===== src/rtl/mix_uart_rx_if.sv =====
// Byte-side bundle of the MIX card-reader UART receiver: received byte and
// its status strobes, driven by the receiver (master) and read by the input unit.
interface mix_uart_rx_if;
  logic [7:0] out;
  logic       stop;
  logic       framing_error;
  logic       busy;

  modport master (
    output out,
    output stop,
    output framing_error,
    output busy
  );

  modport slave (
    input out,
    input stop,
    input framing_error,
    input busy
  );
endinterface


===== src/rtl/mix_uart_rx.sv =====
// 8N1 serial receiver for the MIX card-reader input unit: synchronises rx,
// votes three samples per bit and strobes each good byte or framing error.
module mix_uart_rx #(
  parameter int CLKS_PER_BIT = 104
) (
  input  logic          clk,
  input  logic          reset,
  input  logic          rx,
  mix_uart_rx_if.master bus
);

  localparam int HALF = CLKS_PER_BIT / 2;
  localparam int CW   = $clog2(CLKS_PER_BIT);

  typedef enum logic [2:0] {
    IDLE,
    START,
    DATA,
    STOP,
    BRK
  } state_t;

  state_t        state;
  logic          rx_m;
  logic          rx_s;
  logic          rx_d;
  logic [1:0]    flush;
  logic          armed;
  logic [CW-1:0] cnt;
  logic [2:0]    idx;
  logic [7:0]    sh;
  logic          v0;
  logic          v1;

  logic maj;
  logic decide;
  logic last;

  assign maj    = (v0 & v1) | (v0 & rx_s) | (v1 & rx_s);
  assign decide = (cnt == CW'(HALF + 1));
  assign last   = (cnt == CW'(CLKS_PER_BIT - 1));

  // rx_s comes out of reset as 1, so arming waits for the synchroniser to
  // flush; otherwise a line held low through reset would look like a start.
  always_ff @(posedge clk) begin
    if (reset) begin
      rx_m              <= 1'b1;
      rx_s              <= 1'b1;
      rx_d              <= 1'b1;
      flush             <= 2'b00;
      armed             <= 1'b0;
      state             <= IDLE;
      cnt               <= '0;
      idx               <= 3'd0;
      sh                <= 8'h00;
      v0                <= 1'b1;
      v1                <= 1'b1;
      bus.out           <= 8'h00;
      bus.stop          <= 1'b0;
      bus.framing_error <= 1'b0;
      bus.busy          <= 1'b0;
    end else begin
      rx_m              <= rx;
      rx_s              <= rx_m;
      rx_d              <= rx_s;
      flush             <= {flush[0], 1'b1};
      bus.stop          <= 1'b0;
      bus.framing_error <= 1'b0;

      if (state != IDLE) begin
        cnt <= last ? '0 : cnt + CW'(1);
      end
      if (cnt == CW'(HALF - 1)) begin
        v0 <= rx_s;
      end
      if (cnt == CW'(HALF)) begin
        v1 <= rx_s;
      end

      case (state)
        IDLE: begin
          bus.busy <= 1'b0;
          if (flush[1] && rx_s) begin
            armed <= 1'b1;
          end
          if (armed && rx_d && !rx_s) begin
            state    <= START;
            cnt      <= '0;
            bus.busy <= 1'b1;
          end
        end

        START: begin
          if (decide) begin
            if (maj) begin
              state    <= IDLE;
              bus.busy <= 1'b0;
            end else begin
              state <= DATA;
              idx   <= 3'd0;
            end
          end
        end

        DATA: begin
          if (decide) begin
            sh[idx] <= maj;
            if (idx == 3'd7) begin
              state <= STOP;
            end else begin
              idx <= idx + 3'd1;
            end
          end
        end

        // Returning to IDLE at the decision point leaves half a stop bit of
        // margin for a back-to-back start edge.
        STOP: begin
          if (decide) begin
            if (maj) begin
              bus.out  <= sh;
              bus.stop <= 1'b1;
              bus.busy <= 1'b0;
              state    <= IDLE;
            end else begin
              bus.framing_error <= 1'b1;
              state             <= BRK;
            end
          end
        end

        BRK: begin
          if (rx_s) begin
            state    <= IDLE;
            bus.busy <= 1'b0;
          end
        end

        default: begin
          state    <= IDLE;
          bus.busy <= 1'b0;
        end
      endcase
    end
  end

endmodule

===== src/flat_wrapper.sv =====
// flat-port wrapper written by rule: the top's interface ports become plain ports
module mix_uart_rx_flat 
#(
  parameter int CLKS_PER_BIT = 104
)
  (clk, reset, rx, bus_out, bus_stop, bus_framing_error, bus_busy);
  mix_uart_rx_if bus_i ();
  input  logic clk;
  input  logic reset;
  input  logic rx;
  output wire logic [$bits(bus_i.out)-1:0] bus_out;
  output wire logic [$bits(bus_i.stop)-1:0] bus_stop;
  output wire logic [$bits(bus_i.framing_error)-1:0] bus_framing_error;
  output wire logic [$bits(bus_i.busy)-1:0] bus_busy;
  assign bus_out = bus_i.out;
  assign bus_stop = bus_i.stop;
  assign bus_framing_error = bus_i.framing_error;
  assign bus_busy = bus_i.busy;
  mix_uart_rx #(.CLKS_PER_BIT(CLKS_PER_BIT)) u_core (.clk(clk), .reset(reset), .rx(rx), .bus(bus_i));
endmodule

===== config.mk =====
export PLATFORM = ihp-sg13g2
export DESIGN_NAME = mix_uart_rx_flat
export DESIGN_NICKNAME = d
export VERILOG_FILES = /design/src/rtl/mix_uart_rx_if.sv /design/src/rtl/mix_uart_rx.sv /design/src/flat_wrapper.sv
export SDC_FILE = /design/constraint.sdc
export NUM_CORES = 1
export LEC_CHECK = 0
export ABC_AREA = 1
export BUFFER_PORTS_ARGS = -buffer_cell sg13g2_buf_2
export CAP_MARGIN = 5
export CORE_MARGIN = 20
export CORE_UTILIZATION = 55
export DETAILED_ROUTE_END_ITERATION = 12
export PLACE_DENSITY = 0.76
export SLEW_MARGIN = 20
export SYNTH_ARGS = -nofsm -noshare
export SYNTH_HDL_FRONTEND = slang
export SYNTH_SLANG_ARGS = --single-unit

===== constraint.sdc =====
create_clock -name clk -period 1.3 [get_ports clk]
set_input_delay 0.065 -clock clk [delete_from_list [all_inputs] [get_ports clk]]
set_output_delay 0.065 -clock clk [all_outputs]
set_load 0.01 [all_outputs]

* Yosys cells after proc, flatten, opt, wreduce, memory -nomap -nowiden *
Cells that the tools add are included.

storage, ports and cells
  bits in registers = 40
  latch bits = 0
  bits in writable memories = 0
  ROM bits = 0
  input bits = 3
  output and inout bits = 11
  logic and storage cells = 92
  memories kept = 0

cells by class
  add/sub/neg operators = 2
  $mul = 0
  divide/modulo/power cells = 0
  order comparisons = 2
  eq/ne operators = 19
  shift operators = 0
  mux-type cells = 29
  bitwise operators = 8
  reduce and logical (&&, ||, !) cells = 16

operators with widths
  cell                   count
  $mux W3                11
  $mux W7                4
  $eq A7 B6 Y1 const B   3
  $ne A2 B1 Y1 const B   8
  $pmux W3 S5            1
  $bwmux W8              1
  $mux W1                8
  $add A7 B1 Y7 const B  1
  $eq A7 B7 Y1 const B   1
  $eq A3 B2 Y1 const B   2
  $eq A3 B3 Y1 const B   2
  $pmux W3 S2            1
  $reduce_and A6 Y1      1
  $reduce_and A5 Y1      1
  $logic_and A1 B1 Y1    4
  $lt A3 B4 Y1 const B   1
  $ne A2 B2 Y1 const B   2
  $pmux W1 S4            1
  $reduce_and A2 Y1      2
  $reduce_and A4 Y1      1
  $add A3 B1 Y3 const B  1
  $and A1 B1 Y1          3
  $demux W1 S3           1
  $eq A3 B1 Y1 const B   1
  11 further kinds       14

* Depth between registers and ports, before layout *
Gate-level depths: netlist of the first run.

  depth in word-level cells = 6
  depth in mapped cells = 9

* Least setup slack after synthesis of the first run *
No wires, ideal clock.

  path type = register -> register
  from = reg u_core.cnt[0]
  to = reg u_core.bus.out[7] (netlist name)
  data arrival time = 861 ps
  path slack = 318 ps
  stages on the path, launching flop included = 10
  buffers on the path = 2
  clock period less this slack = 982 ps
  cells stage by stage = dfrbpq_1 -> inv_2 -> nor2_1 -> nand2_1 -> nor2_2 -> nand3_1 -> buf_4 -> buf_8 -> o21ai_1 -> a21oi_1

between the ends
  longest elaborated chain between the ends = 2

RTL lines
  item                         RTL line           RTL
  start: declaration           mix_uart_rx.sv:29  logic [CW-1:0] cnt;
  start signal: assignment     mix_uart_rx.sv:71  cnt <= last ? '0 : cnt + CW'(1);
  $eq A7 B6 Y1                 mix_uart_rx.sv:40  assign decide = (cnt == CW'(HALF + 1));
  $reduce_and A3 Y1 (no line)  n/a

No other way between the ends.
A chain may end at the register's enable or synchronous reset.

* Worst setup path in the final report of the first run *
  from = reg u_core.state[1]
  to = reg u_core.sh[3]

between the ends
  longest elaborated chain between the ends = 2

RTL lines
  item                            RTL line            RTL
  start: declaration              mix_uart_rx.sv:23   state_t state;
  start signal: assignment        mix_uart_rx.sv:52   state <= IDLE;
  start signal: assignment        mix_uart_rx.sv:87   state <= START;
  start signal: assignment        mix_uart_rx.sv:96   state <= IDLE;
  $eq A3 B2 Y1                    mix_uart_rx.sv:80   case (state)
  $reduce_and A2 Y1 (no line)     n/a
  end signal: indexed assignment  mix_uart_rx.sv:107  sh[idx] <= maj;
  end: declaration                mix_uart_rx.sv:31   logic [7:0] sh;

No other way between the ends.

==> flow_metrics.tcl, run 1 <==
set metrics [dict create \
    run_status "complete, no violations" \
    numCtsBuffers 9 \
    synthTopCellsByCount "nand2_1, dfrbpq_1, a21oi_1, nor2_1, inv_1" \
    grt_start_max_net_pins 9 \
    synth_xor_area_share_pct 0 \
    syn_avg_cell_area_um2 14.9 \
    drv_fanout 0 \
    netlist_area_mm2 0.00366 \
    period_minus_slack_ns 1.21 \
    reg2reg_depth 7 \
    path_cells "inv_1 -> nor3_1 -> inv_2 -> nor2_1 -> nand3_1 -> nor2_1 -> nor3_1" \
    timing.fmax_mhz 829 \
    cts_root_buf "buf_4" \
    crit_buf_inv 2 \
    place.gp.congestion 0.464 \
    ys_warn_count 1 \
    cp_num_cells 7 \
    start_kind "flip-flop" \
    vias 1645 \
    fillerInstances 333 \
    drive_gt1_share_pct 10.9 \
    pre_cts_slack_ns 0.133 \
    yosys.area.top_type "dfrbpq_1" \
    worstSetupStartpoint "u_core.state[1]" \
    area_delta_synth_final_pct 15.1 \
    p_leak_nw 130 \
    critPathArrivalTime_ns 1.31 \
    drc 0 \
    tapCellCount 0 \
    grt_first_pass_wirelength_mm 9.35 \
    max_stage_delay_ns 0.24 \
    grt_pass1_vias 1688 \
    rsz0062_at_grt "false" \
    hp-class "input port to flip-flop" \
    design_area_mm2 0.00421 \
    finalHoldViolCount 0 \
    power.density_mw_per_mm2 626 \
    maxCapViolCount 0 \
    finalWorstSetupSlack_ns 0.0939 \
    ys_seq_elements 40 \
    yosysMostFrequentCell "nand2_1" \
    cts_sinks 40 \
    synthTopCellsByArea "dfrbpq_1, nand2_1, a21oi_1, nor2_1, nand3_1" \
    slew_headroom_pct 89.4 \
    drv_slew 0 \
    die_y_um 122 \
    synth_comb_area_leader "simple AND/OR/NAND/NOR gates" \
    clock_path_buffers 2 \
    power.clock.fraction_pct 19.3 \
    setup_tns_ns 0 \
    io_buffer_count 13 \
    drt-initial-drc-count 104 \
    dpl-instance-area_mm2 0.00406 \
    place_hpwl_mm 4.48 \
    die_x_um 122 \
    nets 317 \
    htreeDepth 3 \
    overflow 0 \
    syn_inst 246 \
    synth-main-ff-cell "dfrbpq_1" \
    r2r-start "u_core.state[1]" \
    cts_tree "built" \
    r2r_setup_slack_ns 0.09 \
    cts_resized 0 \
    avgViaCountPerCell 5.27 \
    switchingPower_mw 0.546 \
    initial_core_util_pct 59.6 \
    finalCritPeriodShare_pct 92.8 \
    synth-compound-area-share_pct 11.2 \
    ant_nets 0 \
    crit_family "simple AND/OR/NAND/NOR gates" \
    antennaDiodeCount 0 \
    irDropWorstVdd_mv 4.82 \
    clk-insertion-delay-late_ns 0.22 \
    combPwrFrac_pct 13.5 \
    antenna_found_initial 0 \
    switching_share_pct 20.7 \
    p_int_mw 2.09 \
    skew_ns 0.00239 \
    synth.mux.area_fraction_pct 0 \
    synth_top_area_share_pct 53.6 \
    first_pass_iters 4 \
    clk_pin_slew_ns 0.04 \
    crit_required_ns 1.40 \
    ios 14 \
    crit_end "u_core.sh[3]" \
    grt_use_total_pct 5.81 \
    core-area_mm2 0.00613 \
    tightest_slew_ns 0.265 \
    crit_path_end_kind "flip-flop" \
    ys_seq_area_share_pct 53.6 \
    r2r-end "u_core.sh[3]" \
    cp_max_fo 7 \
    dieArea_mm2 0.0148 \
    path_class "flip-flop to flip-flop" \
    finalSetupViolations 0 \
    synthSimpleGateAreaFrac_pct 28.3 \
    p_seq_share_pct 67.2 \
    drt-total-wl_mm 5.72 \
    wl_per_cell_um 18.3 \
    slowest_stage "dfrbpq_1" \
    ys_types 25 \
    rows 20 \
]
final cells by class:
cell class	instances	area, um2	share of cell area (%)
sequential	40	1960	46.6
multi-input combinational	168	1440	34.3
tie	40	290	6.90
timing repair buffer	24	207	4.91
inverter	31	178	4.22
clock buffer	9	131	3.10
sequential cells by signal (all words and copies together) (netlist names), 2 cells and up:
signal / cells
u_core.bus.out: 8
u_core.flush: 2
u_core.cnt: 7
u_core.idx: 3
u_core.sh: 8
u_core.state: 3
kinds of logic (layout without fill, tap and decap cells):
kind of cell / Yosys count / in the layout
AOI/OAI and AO/OA: 44 / 44
DFF: 40 / 40
other: 1 / 40
buffers and inverters: 37 / 64
and+or+nand+nor: 124 / 124
power groups by stage:
stage / logic (mW) / clock network [mW] / registers (mW)
2_1_floorplan: 0.269 / 0 / 1.78
3_3_place_gp: 0.329 / 0 / 1.78
3_5_place_dp: 0.347 / 0 / 1.79
4_1_cts: 0.350 / 0.528 / 1.77
5_1_grt: 0.405 / 0.573 / 1.77
6_report: 0.356 / 0.509 / 1.77
timing repair:
action,CTS,global route
setup buffers,0,0
hold buffers,1,0
hold endpoints to repair,1,0
placed cells by master, fill, tap and decap left out, drive strengths merged, types with 12 or more instances in the layout:
master   n
nor2    30
tiehi   40
o21ai   14
dfrbpq  40
inv     31
nand2   47
a21oi   28
buf     32
nor3    12
nand3   20
worst min-delay path by stage:
stage	depth (start not counted)	endpoint	slack, ns	start
finish	2	u_core.flush[1]	0.03	reset
global route	2	u_core.flush[1]	0.02	reset
CTS	2	u_core.flush[1]	0.02	reset
detailed placement	2	u_core.rx_m	0.23	rx
global placement	2	u_core.rx_m	0.23	rx
floorplan	1	u_core.rx_m	0.16	rx
metal layers:
layer	track usage (%)	share of wire [%]	wire length [um]
Metal4	0	1.0	57
Metal5	0	0	0
Metal3	10.1	47	2680
Metal2	13.5	52	2990
metrics by stage:
step / hold WS [ns] / util [%] / std cells / power [mW]
2_1_floorplan: 0.162 / - / 285 / 2.05
3_3_place_gp: 0.226 / 66.2 / 302 / 2.11
3_5_place_dp: 0.226 / 66.2 / 302 / 2.13
4_1_cts: 0.0199 / 68.6 / 312 / 2.65
5_1_grt: 0.0211 / 68.6 / 312 / 2.75
6_report: 0.0257 / 68.6 / 312 / 2.63
worst register-to-register path, delay by kind of cell, from the launching register on:
kind          cells  stage delay, ns
simple gates      5            0.64
flops             1            0.24
buf+inv           2            0.21
Power figures use the tool's default switching activity.
==> inputs of run 2 (changes only) <==
--- a/config.mk
+++ b/config.mk
@@ -8,10 +8,12 @@
 export ABC_AREA = 1
 export BUFFER_PORTS_ARGS = -buffer_cell sg13g2_buf_2
 export CAP_MARGIN = 5
+export CORE_ASPECT_RATIO = 1.25
 export CORE_MARGIN = 20
 export CORE_UTILIZATION = 55
 export DETAILED_ROUTE_END_ITERATION = 12
 export PLACE_DENSITY = 0.76
+export SKIP_LAST_GASP = 1
 export SLEW_MARGIN = 20
 export SYNTH_ARGS = -nofsm -noshare
 export SYNTH_HDL_FRONTEND = slang
==> run 2 against run 1 <==
Final cell count did not move. Utilization fell by 1.7 points. Count of clock-buffer cells in the layout did not move. Critical endpoint is now u_core.bus.out[4]. Largest power group unchanged.
==> flow_metrics.tcl, run 2 (synthesis gave the netlist of run 1 again) <==
set metrics [dict create \
    run_status "complete, no violations" \
    die_y_um 131 \
    first_pass_iters 4 \
    hp-class "flip-flop to flip-flop" \
    skew_ns 0.00262 \
    grt_pass1_vias 1623 \
    io_buffer_count 13 \
    grt_use_total_pct 5.76 \
    numCtsBuffers 9 \
    routed-wl-metal3_mm 2.22 \
    cts_tree "built" \
    drive_gt1_share_pct 11.2 \
    r2r_setup_slack_ns 0.15 \
    vias 1660 \
    multi_input_area_mm2 0.00144 \
    whs_path_depth 1 \
    place_hpwl_mm 4.52 \
    p_leak_nw 139 \
    dpl-instance-area_mm2 0.00406 \
    antenna_found_initial 0 \
    wl_metal2_mm 3.36 \
    cp_max_fo 8 \
    period_minus_slack_ns 1.15 \
    ios 14 \
    grt_first_pass_wirelength_mm 9.38 \
    r2r-end "u_core.bus.out[4]" \
    finalHoldViolCount 0 \
    drt-total-wl_mm 5.72 \
    htreeDepth 3 \
    ant_nets 0 \
    clk-insertion-delay-late_ns 0.22 \
    area_delta_synth_final_pct 15.4 \
    worstHoldStart "u_core.flush[0]" \
    rsz0062_at_grt "false" \
    tapCellCount 0 \
    reg2reg_depth 8 \
    design_area_mm2 0.00422 \
    wl_per_cell_um 18.3 \
    finalSetupViolations 0 \
    critPathArrivalTime_ns 1.25 \
    setup_tns_ns 0 \
    timing.fmax_mhz 867 \
    tightest_slew_ns 0.223 \
    irDropWorstVdd_mv 11.5 \
    maxCapViolCount 0 \
    layout_common_cells "nand2_1, dfrbpq_1, tiehi, nor2_1, a21oi_1" \
    start_kind "flip-flop" \
    holdPathEnd "u_core.flush[1]" \
    worst_hold_slack_ns 0.268 \
    drv_slew 0 \
    path_class "flip-flop to flip-flop" \
    initial_core_util_pct 58.0 \
    cts_root_buf "buf_4" \
    nets 317 \
    seq_area_mm2 0.00196 \
    dieArea_mm2 0.0148 \
    rows 23 \
    largestRegisters "u_core.bus.out (8), u_core.sh (8), u_core.cnt (7)" \
    drv_fanout 0 \
    drt-initial-drc-count 92 \
    slew_headroom_pct 91.1 \
    clock_path_buffers 2 \
    core-area_mm2 0.00630 \
    layout_commonest_cell "nand2_1" \
    place.gp.congestion 0.469 \
    crit_path_end_kind "flip-flop" \
    grt_start_max_net_pins 9 \
    overflow 0 \
    r2r-start "u_core.rx_s" \
    clk_pin_slew_ns 0.04 \
    drc 0 \
    fillerInstances 351 \
    dr_wl_metal4_um 150 \
    die_x_um 113 \
    antennaDiodeCount 0 \
    avgViaCountPerCell 5.32 \
    crit_required_ns 1.39 \
    power.density_mw_per_mm2 621 \
    cts_sinks 40 \
    finalCritPeriodShare_pct 88.7 \
]
## run 2: changes by cell type in the layout (fill, tap and decap cells not counted)
| cell | previous run | this run |
|---|---|---|
| buf_1 | 10 | 8 |
| buf_2 | 13 | 14 |
| dlygate4sd3_1 | 1 | 2 |
## run 2: area by class of cell
cell class | count | share of cell area, %
inverters | 31 | 4.21
tie cells | 40 | 6.88
repair buffers | 24 | 5.16
flip-flops and latches | 40 | 46.4
multi-input cells | 168 | 34.2
clock buffers | 9 | 3.10
## run 2: routing by layer
layer	vias to the layer above	GRT usage [%]	part of all wire [%]
Metal5	-	0	0
Metal4	0	0.254	2.6
Metal3	29	7.74	39
Metal2	707	16.0	59
Metal1	924	-	-
## run 2: where the power goes
group          internal, mW  switching (mW)  total (mW)
sequential             1.73          0.0426        1.77
clock                 0.253           0.253       0.506
combinational         0.109           0.234       0.343
## run 2: through the flow
step	total power [mW]	util, %	instances	setup WS [ns]
global placement	2.12	64.4	301	0.122
finish	2.62	67.0	312	0.147
detailed placement	2.12	64.4	301	0.104
CTS	2.63	66.7	311	0.0864
global route	2.75	67.0	312	0.0173
floorplan	2.05	-	285	0.318
## run 2: repair_timing
item                                    CTS  global route
endpoints found under the hold margin     1             1
hold buffers                              1             1
setup buffers                             0             0
endpoints found under the setup margin    0             5
resized for setup                         0             1
## run 2: worst max path at each step
stage	start	cells past startpoint	to	slack, ns
floorplan	u_core.cnt[0]	9	u_core.bus.out[7]	0.32
global placement	u_core.rx_s	7	u_core.bus.out[2]	0.12
detailed placement	u_core.rx_s	8	u_core.bus.out[4]	0.10
CTS	u_core.rx_s	8	u_core.bus.out[4]	0.09
global route	u_core.rx_s	8	u_core.bus.out[4]	0.02
finish	u_core.rx_s	8	u_core.bus.out[4]	0.15
## run 2: critical path, cell delays in order (launching register included)
cell and delay [ns]:
dfrbpq_1 0.24, nand2_1 0.07, nand2_1 0.05, nand2b_2 0.10, inv_2 0.11, nand3_1 0.12
buf_2 0.14, buf_1 0.11, a21oi_1 0.08
==> inputs of run 3 (changes only) <==
--- a/config.mk
+++ b/config.mk
@@ -10,9 +10,9 @@
 export CAP_MARGIN = 5
 export CORE_ASPECT_RATIO = 1.25
 export CORE_MARGIN = 20
-export CORE_UTILIZATION = 55
+export CORE_UTILIZATION = 53
 export DETAILED_ROUTE_END_ITERATION = 12
-export PLACE_DENSITY = 0.76
+export PLACE_DENSITY = 0.77
 export SKIP_LAST_GASP = 1
 export SLEW_MARGIN = 20
 export SYNTH_ARGS = -nofsm -noshare
==> constraint.sdc (replaced) <==
create_clock -name clk -period 0.95 [get_ports clk]
set_input_delay 0.1425 -clock clk [delete_from_list [all_inputs] [get_ports clk]]
set_output_delay 0.1425 -clock clk [all_outputs]
set_load 0.01 [all_outputs]
==> run 3 against run 2 <==
The run now ends with negative setup slack unresolved. Design area up 18%. Total power grew 54%. Setup slack worse by 0.21 ns. Sequential share of layout area fell by 6.8 points. Count of clock-buffer cells in the layout grew 5. Fmax grew 14%. Non-clock buffer count increased by 56. Clock power increased by 56%. Sequential cell count stayed put. Die area rose by 2.5%. Register-to-register slack worse by 0.21 ns. Critical path depth is 1 lower. Critical endpoint is now u_core.cnt[5]. Highest routed layer unchanged.
==> flow_metrics.tcl, run 3 (synthesis gave the netlist of run 1 again) <==
set metrics [dict create \
    post-route-util_pct 77.8 \
    layout_common_cells "buf_1, tiehi, nand2_1, dfrbpq_1, a21oi_1" \
    grt_pass1_vias 1807 \
    slew_headroom_pct 92.7 \
    finalCritPeriodShare_pct 106 \
    combPwrFrac_pct 20.0 \
    rsz0062_at_grt "true" \
    dp.cells 339 \
    wl_per_cell_um 17.6 \
    first_pass_iters 4 \
    maxCapViolCount 0 \
    p_seq_share_pct 60.5 \
    multi_input_area_mm2 0.00163 \
    hp-class "input port to flip-flop" \
    crit_path_end_kind "flip-flop" \
    vias 1908 \
    skew_ns 0.00481 \
    timing.fmax_mhz 991 \
    htreeDepth 3 \
    nets 373 \
    cts_sinks 40 \
    cts_root_buf "buf_4" \
    die_y_um 133 \
    start_kind "flip-flop" \
    largestRegisters "u_core.bus.out (8), u_core.sh (8), u_core.cnt (7)" \
    p_total_mw 4.02 \
    fillerInstances 292 \
    seq_area_mm2 0.00198 \
    switchingPower_mw 0.908 \
    cp_max_fo 4 \
    drive_gt1_share_pct 28.7 \
    clock_path_buffers 2 \
    reg2reg_depth 7 \
    grt_start_max_net_pins 9 \
    setup_tns_ns -0.508 \
    finalWorstSetupSlack_ns -0.0591 \
    antenna_found_initial 0 \
    design_area_mm2 0.00500 \
    drt-initial-drc-count 128 \
    ant_nets 0 \
    layout_commonest_cell "buf_1" \
    p_leak_nw 115 \
    switching_share_pct 22.6 \
    cts_tree "built" \
    power.density_mw_per_mm2 805 \
    clk-insertion-delay-late_ns 0.23 \
    period_minus_slack_ns 1.01 \
    numCtsBuffers 9 \
    violations "negative setup slack" \
    drt-total-wl_mm 6.57 \
    initial_core_util_pct 56.9 \
    critPathArrivalTime_ns 1.12 \
    power.clock.fraction_pct 19.6 \
    grt_first_pass_wirelength_mm 10.1 \
    overflow 0 \
    dieArea_mm2 0.0152 \
    ios 14 \
    area_delta_synth_final_pct 36.7 \
    run_status "complete, but fails checks" \
    tapCellCount 0 \
    drc 0 \
    core-area_mm2 0.00643 \
    finalSetupViolations 18 \
    place_hpwl_mm 4.49 \
    finalHoldViolCount 0 \
    irDropWorstVdd_mv 7.23 \
    grt_use_total_pct 6.01 \
    antennaDiodeCount 0 \
    avgViaCountPerCell 5.12 \
    hold_buffers 0 \
    tightest_slew_ns 0.184 \
    rows 23 \
    path_class "flip-flop to flip-flop" \
    p_int_mw 3.12 \
    whs_path_depth 2 \
    place.gp.congestion 0.471 \
    die_x_um 114 \
    clk_pin_slew_ns 0.04 \
    final_cells 373 \
    drv_fanout 0 \
    io_buffer_count 13 \
    drv_slew 0 \
    crit_required_ns 1.06 \
    dpl-instance-area_mm2 0.00439 \
]
-- run 3: worst paths after layout --
path | from | to | slack (ns)
worst max-delay path | u_core.cnt[0] | u_core.cnt[5] | -0.06
worst min-delay path | rx | u_core.rx_m | 0.08
worst max register to register | u_core.cnt[0] | u_core.cnt[5] | -0.06
worst min register to register | u_core.flush[0] | u_core.flush[1] | 0.28
-- run 3: metal layers --
| layer | share of wire, % | vias up | routed length [um] | global-route usage, % |
|---|---|---|---|---|
| Metal5 | 0 | - | 0 | 0 |
| Metal4 | 4.3 | 0 | 280 | 0 |
| Metal3 | 36 | 60 | 2390 | 8.64 |
| Metal2 | 59 | 806 | 3900 | 16.2 |
| Metal1 | - | 1042 | - | - |
-- run 3: timing repair --
action,CTS,global route
pin swaps,13,20
endpoints found under the setup margin,24,31
gates resized for setup,21,47
setup buffers,11,11
-- run 3: final cells by class --
type                            count  area share (%)
Timing Repair Buffer               80            14.5
Sequential cell                    40            39.6
Multi-Input combinational cell    168            32.6
Clock buffer                       14            3.34
Tie cell                           40            5.81
Inverter                           31            4.18
-- run 3: power groups by stage --
| stage | registers [mW] | clock network (mW) | logic, mW |
|---|---|---|---|
| after floorplan | 2.44 | 0 | 0.374 |
| after global placement | 2.43 | 0 | 0.581 |
| after detailed placement | 2.44 | 0 | 0.585 |
| after CTS | 2.42 | 0.811 | 0.630 |
| after global routing | 2.44 | 0.885 | 0.888 |
| final | 2.43 | 0.787 | 0.804 |
-- run 3: critical path, stage by stage (launching register included) --
cell and delay (ns):
dfrbpq_2 0.22, buf_2 0.10, nand2_2 0.08, nor2_2 0.10
inv_2 0.07, nor4_2 0.17, o21ai_1 0.09, nor2_1 0.06
-- run 3: stage by stage --
step | worst slack, ns | hold slack (ns)
final | -0.0591 | 0.0756
after global routing | -0.123 | 0.0485
after CTS | -0.0245 | 0.0627
after detailed placement | -0.0708 | 0.270
after global placement | -0.0716 | 0.258
after floorplan | -0.0188 | 0.239
